$ cat config.mk
export PLATFORM = ihp-sg13g2
export DESIGN_NAME = port_arbiter2
export DESIGN_NICKNAME = d
export VERILOG_FILES = /design/src/rtl/port_arbiter2.sv
export SDC_FILE = /design/constraint.sdc
export NUM_CORES = 1
export LEC_CHECK = 0
export BUFFER_PORTS_ARGS = -buffer_cell sg13g2_buf_2
export CAP_MARGIN = 25
export CORE_MARGIN = 20
export CORE_UTILIZATION = 38
export DETAILED_ROUTE_END_ITERATION = 6
export PLACE_DENSITY = 0.92
export SYNTH_ARGS = -nofsm -noshare
export SYNTH_HDL_FRONTEND = slang
export SYNTH_SLANG_ARGS = --single-unit
$ cat constraint.sdc
create_clock -name CLK -period 1 [get_ports CLK]
set_input_delay 0.1 -clock CLK [delete_from_list [all_inputs] [get_ports CLK]]
set_output_delay 0.1 -clock CLK [all_outputs]
set_load 0.1 [all_outputs]
$ cat src/rtl/port_arbiter2.sv
// port_arbiter2: two-requester round-robin arbiter for one shared resource port.
// It owns the 2:1 payload mux select, holds a grant until the resource reports
// DONE or the owner drops its request, and forces a release (with a one-cycle
// ERR pulse) when a single grant is held for TIMEOUT cycles.
module port_arbiter2 #(
  parameter int unsigned DATA_W  = 32,
  parameter int unsigned TIMEOUT = 16,
  parameter int unsigned CNT_W   = 5
) (
  input  logic              CLK,
  input  logic              RST_N,
  input  logic [1:0]        REQ,
  input  logic [DATA_W-1:0] IN0,
  input  logic [DATA_W-1:0] IN1,
  input  logic              DONE,
  output logic [1:0]        GNT,
  output logic              SEL,
  output logic [DATA_W-1:0] OUT,
  output logic              BUSY,
  output logic              ERR
);

  typedef enum logic [1:0] {
    ST_IDLE = 2'd0,
    ST_OWN0 = 2'd1,
    ST_OWN1 = 2'd2
  } state_e;

  // Watchdog fires when the hold counter reaches TIMEOUT-1 without a release.
  localparam logic             WD_EN    = (TIMEOUT != 32'd0);
  localparam logic [CNT_W-1:0] CNT_LAST = CNT_W'((TIMEOUT == 32'd0) ? 32'd0 : (TIMEOUT - 32'd1));
  localparam logic [CNT_W-1:0] CNT_MAX  = {CNT_W{1'b1}};
  localparam logic [CNT_W-1:0] CNT_ONE  = {{(CNT_W-1){1'b0}}, 1'b1};

  state_e            state_q, state_d;
  logic              last_q, last_d;      // index of the requester granted most recently
  logic [CNT_W-1:0]  cnt_q, cnt_d;        // cycles spent in the current grant
  logic              err_q, err_d;
  logic [1:0]        gnt_q, gnt_d;
  logic              sel_q, sel_d;

  logic              own_req_s;
  logic              norm_rel_s;
  logic              wd_hit_s;
  logic              rel_s;
  logic [CNT_W-1:0]  cnt_inc_s;

  // Release conditions for the current owner: DONE, abort, or watchdog expiry.
  always_comb begin
    own_req_s  = 1'b0;
    norm_rel_s = 1'b0;
    wd_hit_s   = 1'b0;
    rel_s      = 1'b0;
    if (state_q == ST_OWN1) begin
      own_req_s = REQ[1];
    end else begin
      own_req_s = REQ[0];
    end
    if ((state_q == ST_OWN0) || (state_q == ST_OWN1)) begin
      norm_rel_s = DONE | ~own_req_s;
      // DONE coinciding with expiry counts as a normal release, so no ERR.
      wd_hit_s   = WD_EN & (cnt_q == CNT_LAST) & ~norm_rel_s;
      rel_s      = norm_rel_s | wd_hit_s;
    end else begin
      norm_rel_s = 1'b0;
      wd_hit_s   = 1'b0;
      rel_s      = 1'b0;
    end
  end

  // Saturating increment of the hold counter (matters only with the watchdog off).
  always_comb begin
    cnt_inc_s = cnt_q;
    if (cnt_q == CNT_MAX) begin
      cnt_inc_s = cnt_q;
    end else begin
      cnt_inc_s = cnt_q + CNT_ONE;
    end
  end

  // Next-state logic: arbitration in IDLE, hold/release/hand-over in OWNi.
  always_comb begin
    state_d = state_q;
    last_d  = last_q;
    cnt_d   = cnt_q;
    err_d   = 1'b0;
    case (state_q)
      ST_IDLE: begin
        cnt_d = '0;
        case (REQ)
          2'b01:   state_d = ST_OWN0;
          2'b10:   state_d = ST_OWN1;
          // Tie goes to the requester that was not granted last.
          2'b11:   state_d = last_q ? ST_OWN0 : ST_OWN1;
          default: state_d = ST_IDLE;
        endcase
      end
      ST_OWN0: begin
        if (rel_s) begin
          last_d = 1'b0;
          err_d  = wd_hit_s;
          cnt_d  = '0;
          if (REQ[1]) begin
            state_d = ST_OWN1;   // back-to-back hand-over, no idle bubble
          end else begin
            state_d = ST_IDLE;
          end
        end else begin
          cnt_d = cnt_inc_s;
        end
      end
      ST_OWN1: begin
        if (rel_s) begin
          last_d = 1'b1;
          err_d  = wd_hit_s;
          cnt_d  = '0;
          if (REQ[0]) begin
            state_d = ST_OWN0;
          end else begin
            state_d = ST_IDLE;
          end
        end else begin
          cnt_d = cnt_inc_s;
        end
      end
      default: begin
        state_d = ST_IDLE;
        cnt_d   = '0;
      end
    endcase
  end

  // Grant and mux select are decoded from the next state so they register with it.
  always_comb begin
    gnt_d = 2'b00;
    sel_d = 1'b0;
    case (state_d)
      ST_OWN0: begin
        gnt_d = 2'b01;
        sel_d = 1'b0;
      end
      ST_OWN1: begin
        gnt_d = 2'b10;
        sel_d = 1'b1;
      end
      default: begin
        gnt_d = 2'b00;
        sel_d = 1'b0;
      end
    endcase
  end

  // State and output registers with synchronous active-low reset.
  always_ff @(posedge CLK) begin
    if (!RST_N) begin
      state_q <= ST_IDLE;
      last_q  <= 1'b1;
      cnt_q   <= '0;
      err_q   <= 1'b0;
      gnt_q   <= 2'b00;
      sel_q   <= 1'b0;
    end else begin
      state_q <= state_d;
      last_q  <= last_d;
      cnt_q   <= cnt_d;
      err_q   <= err_d;
      gnt_q   <= gnt_d;
      sel_q   <= sel_d;
    end
  end

  assign GNT  = gnt_q;
  assign SEL  = sel_q;
  assign OUT  = sel_q ? IN1 : IN0;
  assign BUSY = |gnt_q;
  assign ERR  = err_q;

endmodule

==> impl_summary.md, run 1 <==
Status
The flow did not finish. The stage where the flow stopped is 5_1_grt. The first error in the log reads "[ERROR DPL-0038] Utilization greater than 100%, impossible to legalize".

Placement
The number of input and output port buffers inserted is 105. The placer's final routability congestion estimate is 0.591. The half-perimeter wire length after detailed placement is approximately 8 mm.

Floorplanning
The number of top-level design ports is 106. The effective utilization at floorplan is 0.415. The die width is 106 um.

The die outline height is 106 um. In this run the core area contains 16 standard-cell rows.

Synthesis
After synthesis, the mean cell area works out to 16.7 um^2. For this run, the number of Yosys warnings is 1. The cell count after synthesis is 98. The share of the yosys chip area belonging to registers is 0.329.

The post-synthesis register bit count is 11. The number of library cell types mapped by synthesis is 22. The mapped netlist covers about 1600 um^2.

CTS
The clock passes through at most 2 buffers. The total number of H-tree levels is 1. The tree built by TritonCTS fans out to 11 sinks. CTS placed an instance of sg13g2_buf_2 at the clock tree root. The post-cts hold buffer count is 0. The total clock buffers created by CTS is 3.

Global routing
The pin count of the biggest net entering global routing is 9.

Timing
The global-route repair_timing pass left the worst setup endpoint at OUT[6]. The pin category terminating the worst setup path after the last repair is a top-level output.
==> synthesized netlist by cell type <==
| library cell | count | area (um^2) |
|---|---|---|
| sg13g2_mux2_1 | 32 | 581 |
| sg13g2_dfrbpq_1 | 11 | 539 |
| sg13g2_nand3_1 | 7 | 63.5 |
| sg13g2_nor2b_1 | 7 | 63.5 |
| sg13g2_nand4_1 | 6 | 65.3 |
| sg13g2_nor2_1 | 5 | 36.3 |
| sg13g2_buf_2 | 4 | 36.3 |
| sg13g2_a21oi_1 | 3 | 27.2 |
| sg13g2_a22oi_1 | 3 | 32.5 |
| sg13g2_inv_1 | 3 | 16.3 |
| sg13g2_nand2_1 | 3 | 21.8 |
| sg13g2_a21o_1 | 2 | 25.4 |
| sg13g2_nand2b_1 | 2 | 18.1 |
| sg13g2_o21ai_1 | 2 | 18.1 |
| sg13g2_and2_1 | 1 | 9.07 |
| sg13g2_and3_1 | 1 | 12.7 |
| sg13g2_mux2_2 | 1 | 20.0 |
| sg13g2_nand2b_2 | 1 | 14.5 |
| sg13g2_nor2b_2 | 1 | 12.7 |
| sg13g2_nor3_1 | 1 | 9.07 |
| sg13g2_or2_1 | 1 | 9.07 |
| sg13g2_tiehi | 1 | 7.26 |
==> stage by stage <==
stage	area [um^2]	TNS, ns	setup WS (ns)	utilization	instances
after CTS	3830	-0.0931	-0.0212	0.970	223
after detailed placement	3650	0	0.0173	0.925	217
after global placement	3650	0	0.0969	0.925	217
after floorplan	1790	-0.575	-0.0219	-	108
==> what timing repair did <==
item / 4_1_cts
endpoints found under the setup margin: 33
pin swaps: 1
endpoints found under the hold margin: 0
setup buffers: 2
resized for setup: 17
==> cell families after synthesis <==
family | Yosys count | synth area share
DFF | 11 | 0.329
buffers and inverters | 7 | 0.0321
other | 1 | 0.00443
and+or+nand+nor | 36 | 0.205
muxes | 33 | 0.367
AOI/OAI and AO/OA | 10 | 0.0631
==> run 2, diff against run 1 <==
Settings changed: CORE_AREA set to 20 20 111 114, CORE_MARGIN 20 to unset, CORE_UTILIZATION 38 to unset, DIE_AREA set to 0 0 131 134, PLACE_DENSITY 0.92 to unset, PLACE_DENSITY_LB_ADDON set to 0.15.
==> impl_summary.md, run 2 <==
Synthesis
Ranked by instance count, the synthesized netlist is headed by sg13g2_mux2_1, sg13g2_dfrbpq_1, sg13g2_nand3_1, sg13g2_nor2b_1, sg13g2_nand4_1. The per-instance average area after synthesis is 16.7 um^2 (unchanged). The cell count after synthesis is 98 (unchanged). The post-synthesis instance area is 1640 um^2 (unchanged). The post-synthesis register bit count came to 11 (unchanged). After synthesis, the cell types taking the most area are sg13g2_mux2_1, sg13g2_dfrbpq_1, sg13g2_nand4_1. The warning count from the yosys run is 1 (unchanged). The share of the yosys chip area belonging to registers is 0.329 (unchanged). The proportion of netlist area held by the largest area contributor is 0.354 (unchanged).

sg13g2_mux2_1 takes more of the synthesized area than any other cell. The most frequently used flop master after synthesis is sg13g2_dfrbpq_1. By instance count, the leading cell after synthesis is sg13g2_mux2_1.

The number of library cell types mapped by synthesis came to 22 (unchanged).

Global routing
The initial antenna violation count is 0. The first-pass GRT wire length is just over 10 mm. Entering global routing, the biggest net connects 9 pins. The via count of the first global-routing pass was 1141. For this run the aggregate overflow at the end of global routing stands at 0. In the global route stage, overall resource usage came out at 0.0549.

Floorplanning
The die width came to 131 um (+24%). The number of top-level design ports is 106 (unchanged). The number of well taps is 0. The die outline height came to 134 um (+27%).

The area of the core is 8230 um^2. The number of placement rows is 24 (+8). The die outline area is roughly 18000 um^2. The effective utilization at floorplan came to 0.199 (-0.216).

Hold path
The type of the worst min-delay path is primary input to flip-flop.

CTS
The total number of H-tree levels is 1 (unchanged). The post-cts hold buffer count is 0 (unchanged). The total clock buffers created by CTS came to 3 (unchanged). The clock reaches the later pin of the worst-skew pair after 0.17 ns. The cell sitting at the root of the clock tree is a sg13g2_buf_4. TritonCTS built the clock tree. The CTS sink count is 11 (unchanged).

The number of buffers on the longest clock path was 2 (unchanged). After clock tree synthesis, the clock-pin slew on the worst setup and hold paths is around 0.04 ns.

Timing
Counting I/O delays and the setup requirement, the final critical path takes between 0.9 and 1 ns. In the finished design, the share of the clock period the worst path needs comes to 0.969. Headroom to the max-slew limit came out at 0.910. The number of max-fanout violations in the final report is 0.

Static timing analysis puts the maximum clock frequency at 1030 MHz. For the pin with the worst max-slew slack, the measured transition is approximately 0.22 ns. The total count of max-transition violations in the final report is 0. The final setup skew is 0.00370 ns.

Setup violations remaining at the end of the flow were counted as 0. Setup repair after global routing could not meet its margin everywhere. The count of endpoints failing hold in the final timing report came to 0.

Critical path
STA classifies the critical path endpoint as a flip-flop. The required time reported for the critical path endpoint is between 1 and 1.5 ns. STA puts the critical path data arrival time at 1.01 ns. Of all nets on the critical path, the largest fanout is 7. The critical path is of the flip-flop to flip-flop type.

The worst setup path is launched from a flip-flop. The setup check on the worst reg-to-reg path leaves a slack of 0.03 ns.

Final layout
The number of flip-flops under the largest register name is 5. The count of placed standard cells in the final layout, fillers left out is 222. Of the cells placed in the final design, the portion with a size suffix greater than 1 is 0.680. The register containing the most flip-flops in the final layout is cnt_q.

The area growth from synthesis to layout is 145%. The final layout contains 292 nets. In the layout the commonest cells are sg13g2_buf_2, sg13g2_mux2_2, sg13g2_buf_16. The library cell used most frequently in the layout, excluding fill and tap cells, is sg13g2_buf_2. 0 antenna diodes ended up in the layout.

Flow run
Across the run, the number of max-cap violations was 0.

Status
The flow ran to the end, and the final reports show no timing, DRC or antenna violations.

Placement
The placer's final routability congestion estimate was 0.613 (+3.6%). The number of placed cells counting well taps is 217 (unchanged). The half-perimeter wire length after detailed placement came to 6.42 mm (-21%). The number of input and output port buffers inserted is 105 (unchanged).

Detailed routing
The routed layout has 1081 vias. The average vias per placed instance is 4.87. The number of optimization iterations in the first detailed-route pass is 4. The routed length per instance is 32.0 um.

The number of design-rule violations left by the first detailed-router iteration is 35. For this run, design rule violations remaining after detail routing come to 0. The wire length after detailed routing is 7.11 mm. The detail route stage leaves a number of antenna-violating nets equal to 0.

Pwr
Power spread over the standard cell area amounts to 586 nW/um^2. The final total power is 2.35 mW. IR analysis of the VDD net gives a maximum drop of 2.21 mV. The analysis attributes to cell leakage a power of 317 nW.
## run 2: cell counts after synthesis
Identical to the previous run, type by type.
## run 2: cells by family after synthesis
| family | share of synthesized area |
|---|---|
| compound gates | 0.0631 |
| buf+inv | 0.0321 |
| flops | 0.329 |
| mux | 0.367 |
| other cells | 0.00443 |
| simple gates | 0.205 |
## run 2: path summary, 6_finish.rpt
check / startpoint / end / cells past startpoint
setup reg to reg: state_q[1] / state_q[0] / 5
setup / recovery: state_q[1] / state_q[0] / 5
hold reg to reg: cnt_q[0] / cnt_q[0] / 1
hold / removal: REQ[0] / GNT[0] / 3
## run 2: layer usage
layer   wire length (um)  vias to the layer above  GRT usage
Metal5                 0                        -          0
Metal4                31                        0          0
Metal3              2630                        8     0.0699
Metal2              4440                      469      0.164
Metal1                 -                      604          -
## run 2: cell type report
class	instances	area, um^2
Multi-Input combinational cell	79	1100
Tie cell	11	79.8
Inverter	3	16.3
Clock buffer	3	43.5
Timing Repair Buffer	114	2220
Sequential cell	11	541
Clock inverter	1	5.44
Fill cell	479	4220
## run 2: timing repair
action                     in CTS  in global routing
gates resized for setup         6                  5
pin swaps                       0                  2
setup endpoints to repair      29                 10
cloned                          0                  0
setup buffers                   1                  0
## run 2: worst max-delay path, cell delays in order, from the launching register on
cell and delay (ns):
sg13g2_dfrbpq_2 0.20, sg13g2_buf_4 0.11, sg13g2_nor2b_2 0.12, sg13g2_mux2_2 0.22, sg13g2_and2_1 0.10, sg13g2_a22oi_1 0.09
## run 2: metrics by stage
| stage | setup TNS, ns | utilization | area [um^2] | setup WS, ns | hold slack (ns) |
|---|---|---|---|---|---|
| 2_1_floorplan | -0.575 | - | 1790 | -0.0219 | 0.216 |
| 3_3_place_gp | 0 | 0.473 | 3890 | 0.0952 | 0.310 |
| 3_5_place_dp | 0 | 0.473 | 3890 | 0.0867 | 0.315 |
| 4_1_cts | 0 | 0.484 | 3990 | 0.0103 | 0.147 |
| 5_1_grt | -0.0185 | 0.487 | 4010 | -0.0118 | 0.166 |
| 6_report | 0 | 0.487 | 4010 | 0.0306 | 0.150 |
## run 2: where the power goes
group | internal (mW) | switching [mW]
Sequential | 0.623 | 0.0138
Clock | 0.113 | 0.0947
Combinational | 0.740 | 0.763
Total | 1.48 | 0.871
(Power assumes the default switching activity.)
==> run 3, diff against run 2 <==
Settings changed: BUFFER_PORTS_ARGS -buffer_cell sg13g2_buf_2 to unset, DONT_BUFFER_PORTS set to 1, SETUP_SLACK_MARGIN set to 0.05.
==> impl_summary.md, run 3 (synthesis results as in run 2) <==
Status
The run finished with clean final reports.

Pwr
The static leakage is 346 nW (+9.4%). The maximum vdd drop is 6.53 mV (+200%). The cell area power density is 653 nW/um^2 (+12%).

The final total power is 2.31 mW (-1.8%).

Floorplanning
The number of top-level design ports is 106 (unchanged). The area of the core came to 8230 um^2 (unchanged). The number of placement rows is 24 (unchanged). The die outline area came to 17600 um^2 (unchanged). The number of well taps came to 0 (unchanged). The effective utilization at floorplan came to 0.199 (unchanged). The die outline height is 134 um (unchanged).

The die width is 131 um (unchanged).

Placement
The area of placed instances is 3360 um^2 (-14%). The post-placement worst setup slack is 0.0876 ns (+0.000905 ns). The half-perimeter wire length after detailed placement is 5.41 mm (-16%). The number of placed cells counting well taps came to 145 (-33%).

The number of input and output port buffers inserted came to 0 (-100%). The placer's final routability congestion estimate is 0.682 (+11%).

CTS
TritonCTS built the clock tree. The clock edge transition at the registers on the reported setup and hold paths is 0.04 ns (about the same). The total clock buffers created by CTS was 3 (unchanged). The CTS sink count is 11 (unchanged). The number of buffers on the longest clock path is 2 (unchanged). The total number of H-tree levels is 1 (unchanged). The clock latency on the worst-skew pair is 0.17 ns (about the same). The clock tree root driver cell is sg13g2_buf_4. The post-cts hold buffer count came to 0 (unchanged).

Hold path
The hold-critical path depth is 2 (-1). The destination of the worst hold path is state_q[0]. The source of the worst hold timing path is RST_N. The path class of the tightest hold or removal check is primary input to flip-flop.

Global routing
The initial antenna violation count is 0 (unchanged). The via count of the first global-routing pass is 1002 (-12%). The Metal2 track utilization from global routing was 0.103 (-0.0604). The pin count of the biggest net entering global routing came to 9 (unchanged). The overflow left after global routing was 0 (unchanged). The Metal3 global-route usage came to 0.0825 (+0.0126).

The global-route usage over all layers was 0.0458 (-0.00912). The Metal4 layer usage reported by global route is 0 (unchanged). The first-pass GRT wire length is 8.29 mm (-18%). The most congested layer reported by global routing is Metal2.

Final layout
The number of filler instances in the final layout was 477 (-0.42%). The utilization after layout is 0.429 (-0.0582). The library cell used most frequently in the layout, excluding fill and tap cells, is sg13g2_buf_16. The diode insertion count for antenna repair is 0 (unchanged).

The relative area change from synthesis to final layout is 116%. The post-route cell area is 3530 um^2 (-12%). The proportion of layout cells with a drive suffix above 1 is 0.545 (-0.135). Leaving out fill and tap cells, the most frequent cells in the layout are sg13g2_buf_16, sg13g2_mux2_2, sg13g2_tiehi.

The register containing the most flip-flops in the final layout is cnt_q. The net total in the final layout was 224 (-23%). The area taken by flip-flops and latches is 541 um^2 (unchanged). The footprint of the multi-input gates came to 1100 um^2 (+0.49%). The count of placed standard cells in the final layout, fillers left out is 154 (-31%). The number of flip-flops under the largest register name was 5 (unchanged).

Detailed routing
The number of antenna-violating nets in the routed design is 0 (unchanged). The number of optimization iterations in the first detailed-route pass is 2 (-2). The number of design-rule violations left by the first detailed-router iteration is 20 (-43%). The wire length after detailed routing is 5.93 mm (-17%). The routed length per instance is 38.5 um (+20%). The average vias per placed instance was 5.66 (+16%). The count of vias placed by the detailed router is 872 (-19%). The DRC violation count after routing is 0 (unchanged).

Critical path
By instance count, the cell type seen most on the critical path is sg13g2_buf_16. The number of cells traversed by the worst register-to-register path is 5 (unchanged). The critical path's largest stage delay is 0.20 ns (-0.02 ns). The critical register-to-register path endpoint is GNT[0]. The source of the worst register-to-register timing path is state_q[1]. The data arrival time of the worst path came to 0.90 ns (-0.11 ns). The maximum net fanout on the critical path is 8 (+1). The element type at the critical path start is a flip-flop. The required time reported for the critical path endpoint is 0.90 ns (-0.14 ns).

The type of element capturing the critical path is an output port. Walking the worst path, the cells encountered are buf_8, buf_16, buf_16, mux2_2, buf_16. The cell at the slowest stage of the critical path is sg13g2_dfrbpq_2.

The start-to-end type of the worst setup path is flip-flop to output port. The internal reg-to-reg setup slack came to 0.04 ns (about the same).

Timing
The number of max-fanout violations in the final report is 0 (unchanged). Setup repair after global routing could not meet its margin everywhere. The maximum frequency from static timing analysis is 1000 MHz (-2.6%). The worst max-slew margin expressed relative to the limit is 0.833 (-0.0773).

The transition time at the pin with the least slew margin is 0.418 ns (+0.194 ns). The total count of max-transition violations in the final report came to 0 (unchanged). The final period utilization is 0.995 (+0.0259). The number of endpoints failing setup at the final stage is 0 (unchanged). The final setup slack of the worst path was 0.00472 ns (-0.0259 ns). The count of endpoints failing hold in the final timing report is 0 (unchanged). The shortest clock period the worst path allows after layout came to 0.995 ns (+0.0259 ns).

The final setup skew is 0.00144 ns (-0.00226 ns).

Flow run
The max-capacitance violation count came to 0 (unchanged).
## run 3: worst max-delay path by stage
| stage | slack (ns) | to | startpoint | cells after the start |
|---|---|---|---|---|
| global route | -0.04 | OUT[13] | state_q[1] | 5 |
| detailed placement | 0.09 | OUT[10] | state_q[1] | 5 |
| finish | 0.005 | OUT[15] | state_q[1] | 5 |
| CTS | -0.02 | OUT[15] | state_q[1] | 5 |
| global placement | 0.1 | cnt_q[2] | state_q[0] | 4 |
| floorplan | -0.001 | last_q | state_q[1] | 4 |
## run 3: area by class of cell
type,count,area share
Tie cell,11,0.0226
Clock inverter,1,0.00154
Sequential cell,11,0.153
Inverter,3,0.00462
Multi-Input combinational cell,79,0.313
Timing Repair Buffer,46,0.493
Clock buffer,3,0.0123
## run 3: per-layer routing
metal   part of all wire  wire length [um]
Metal3              0.52              3060
Metal2              0.48              2850
Metal4            0.0037                22
Metal5                 0                 0
## run 3: timing repair
action	in CTS	in global routing
resized for setup	6	1
setup endpoints to repair	26	42
setup buffers	4	1
hold endpoints to repair	0	0
pin swaps	1	3
## run 3: worst max-delay path, delay by kind of cell, from the launching register on
| kind | cells | cell delay, ns |
|---|---|---|
| buf+inv | 4 | 0.33 |
| flops | 1 | 0.20 |
| mux | 1 | 0.20 |
## run 3: power breakdown
group          total [mW]  switching (mW)  internal, mW
combinational        1.46           0.738         0.726
sequential          0.637          0.0136         0.623
clock               0.206          0.0924         0.113
total                2.31           0.844          1.46
## run 3: stage by stage
step                      setup TNS (ns)  hold WS, ns
after floorplan                 -0.00232        0.216
after global placement                 0        0.237
after detailed placement               0        0.231
after CTS                         -0.121       0.0488
after global routing              -0.743       0.0516
final                                  0       0.0556
==> run 4, diff against run 3 <==
==> constraint.sdc (replaced) <==
create_clock -name CLK -period 1 [get_ports CLK]
set_input_delay 0.1 -clock CLK [delete_from_list [all_inputs] [get_ports CLK]]
set_output_delay 0.1 -clock CLK [all_outputs]
set_load 0.005 [all_outputs]
==> impl_summary.md, run 4 (synthesis results as in run 2) <==
Status
The flow ran to the end, and the final reports show no timing, DRC or antenna violations.

Timing
The worst max-slew margin expressed relative to the limit came to 0.951 (+0.118). The maximum frequency from static timing analysis is 1110 MHz (+10%). The number of endpoints failing setup at the final stage is 0 (unchanged). The setup TNS after final layout is 0 ns (unchanged).

The final setup slack of the worst path was 0.0954 ns (+0.0907 ns). The transition time at the pin with the least slew margin is 0.123 ns (-0.296 ns). The final period utilization was 0.905 (-0.0907). The count of endpoints failing hold in the final timing report is 0 (unchanged). The total count of max-transition violations in the final report is 0 (unchanged). The shortest clock period the worst path allows after layout is 0.905 ns (-0.0907 ns). The number of max-fanout violations in the final report is 0 (unchanged). Setup repair after global routing could not meet its margin everywhere. The final setup skew is 0.00203 ns (+0.000588 ns).

Critical path
The cell at the slowest stage of the critical path is sg13g2_dfrbpq_2. The maximum net fanout on the critical path is 8 (unchanged). The required time reported for the critical path endpoint is 0.90 ns (about the same).

The most numerous cell type found on the critical path is sg13g2_buf_8. Broken down by cell family, the worst path's largest delay share belongs to buffers and inverters. The element type at the critical path start is a flip-flop. The signal on the critical path passes through buf_8, buf_8, buf_8, mux2_1. The start-to-end type of the worst setup path is flip-flop to output port. The type of element capturing the critical path is an output port. The data arrival time of the worst path is 0.80 ns (-0.10 ns). The buffers plus inverters on the worst setup path is 3 (-1). The critical path's largest stage delay is 0.21 ns (about the same).

CTS
The post-cts hold buffer count is 0 (unchanged). The number of buffers on the longest clock path came to 2 (unchanged). The CTS sink count is 11 (unchanged). The clock edge transition at the registers on the reported setup and hold paths is 0.05 ns (about the same).

The total clock buffers created by CTS is 3 (unchanged). The total number of H-tree levels is 1 (unchanged). The clock latency on the worst-skew pair is 0.17 ns (about the same). TritonCTS built the clock tree. The clock tree root driver cell is sg13g2_buf_4.

Detailed routing
The number of design-rule violations left by the first detailed-router iteration is 18 (-10%). The number of optimization iterations in the first detailed-route pass came to 4 (+2). The average vias per placed instance is 6.63 (+17%). The routed length per instance is 44.6 um (+16%). The DRC violation count after routing is 0 (unchanged). The wire length after detailed routing is 5.35 mm (-9.8%). The count of vias placed by the detailed router is 796 (-8.7%).

The number of antenna-violating nets in the routed design is 0 (unchanged).

Placement
The number of input and output port buffers inserted is 0 (unchanged). The half-perimeter wire length after detailed placement came to 4.83 mm (-11%). The post-placement worst setup slack was 0.0296 ns (-0.0580 ns).

The placer's final routability congestion estimate was 0.673 (-1.3%).

Floorplanning
The die outline area was 17600 um^2 (unchanged). The die width came to 131 um (unchanged). The number of top-level design ports is 106 (unchanged). The die outline height is 134 um (unchanged). The number of well taps is 0 (unchanged). The area of the core is 8230 um^2 (unchanged). The effective utilization at floorplan is 0.199 (unchanged). The number of placement rows was 24 (unchanged).

Global routing
The pin count of the biggest net entering global routing is 9 (unchanged). The overflow left after global routing was 0 (unchanged). The first-pass GRT wire length is 7.28 mm (-12%). The initial antenna violation count is 0 (unchanged).

The global-route usage over all layers is 0.0400 (-0.00587). The via count of the first global-routing pass came to 803 (-20%).

Final layout
The proportion of layout cells with a drive suffix above 1 came to 0.125 (-0.420). The number of filler instances in the final layout is 588 (+23%). Relative to the synthesized area, the layout overhead comes to 15.6%. The top cell types in the final layout, fill and taps aside, are sg13g2_mux2_1, sg13g2_tiehi, sg13g2_dfrbpq_1. The diode insertion count for antenna repair came to 0 (unchanged). The leading cell type in the layout, fill and taps excluded is sg13g2_mux2_1. The net total in the final layout is 190 (-15%). Ranked by flip-flop count, first place goes to cnt_q. The number of flip-flops under the largest register name is 5 (unchanged).

Pwr
The static leakage came to 402 nW (+16%). The maximum vdd drop is 3.55 mV (-46%). The cell area power density is 608 nW/um^2 (-6.9%).

Flow run
The max-capacitance violation count was 0 (unchanged).

Hold path
The type of the worst min-delay path is primary input to flip-flop.
[run 4: changes by cell type in the layout (fill, tap and decap cells not counted)]
cell and change:
sg13g2_dfrbpq_1 -1, sg13g2_buf_2 -3, sg13g2_or2_2 -1, sg13g2_buf_4 +1, sg13g2_dfrbpq_2 +1, sg13g2_mux2_2 -32, sg13g2_buf_16 -35, sg13g2_or2_1 +1
sg13g2_buf_1 +3, sg13g2_mux2_1 +32
[run 4: path summary, 6_finish.rpt]
check             startpoint    endpoint  slack, ns  depth (start not counted)
setup reg to reg    cnt_q[0]  state_q[0]        0.1                          4
hold / removal        REQ[0]      GNT[0]       0.05                          2
setup / recovery  state_q[1]     OUT[21]        0.1                          4
hold reg to reg     cnt_q[4]    cnt_q[4]       0.32                          2
[run 4: timing repair]
action | 4_1_cts | 5_1_grt
pin swaps | 0 | 3
setup buffers | 0 | 4
gates resized for setup | 11 | 4
endpoints found under the setup margin | 30 | 25
[run 4: power by group]
| group | switching (mW) | total (mW) | internal (mW) |
|---|---|---|---|
| clock | 0.102 | 0.216 | 0.113 |
| sequential | 0.0138 | 0.637 | 0.623 |
| combinational | 0.125 | 0.299 | 0.174 |
[run 4: final cells by class]
| class | instances | area [um^2] | share of cell area |
|---|---|---|---|
| inverter | 3 | 16.3 | 0.00862 |
| timing repair buffer | 12 | 161 | 0.0852 |
| multi-input combinational | 79 | 1050 | 0.552 |
| tie | 11 | 79.8 | 0.0421 |
| sequential | 11 | 543 | 0.286 |
| clock inverter | 1 | 5.44 | 0.00287 |
| clock buffer | 3 | 43.5 | 0.0230 |
[run 4: layer usage]
metal,GRT usage,routed length [um],vias to the layer above
Metal1,-,-,396
Metal2,0.121,3470,396
Metal5,0,0,-
Metal4,0,2,0
Metal3,0.0493,1880,4
[run 4: per-stage QoR]
| stage | util | total power [mW] | instances | hold slack [ns] | instance area, um^2 |
|---|---|---|---|---|---|
| after floorplan | - | 0.852 | 108 | 0.215 | 1710 |
| after global placement | 0.211 | 0.905 | 112 | 0.240 | 1740 |
| after detailed placement | 0.211 | 0.909 | 112 | 0.240 | 1740 |
| after CTS | 0.224 | 1.16 | 116 | 0.0529 | 1840 |
| after global routing | 0.230 | 1.20 | 120 | 0.0633 | 1890 |
| final | 0.230 | 1.15 | 120 | 0.0545 | 1890 |
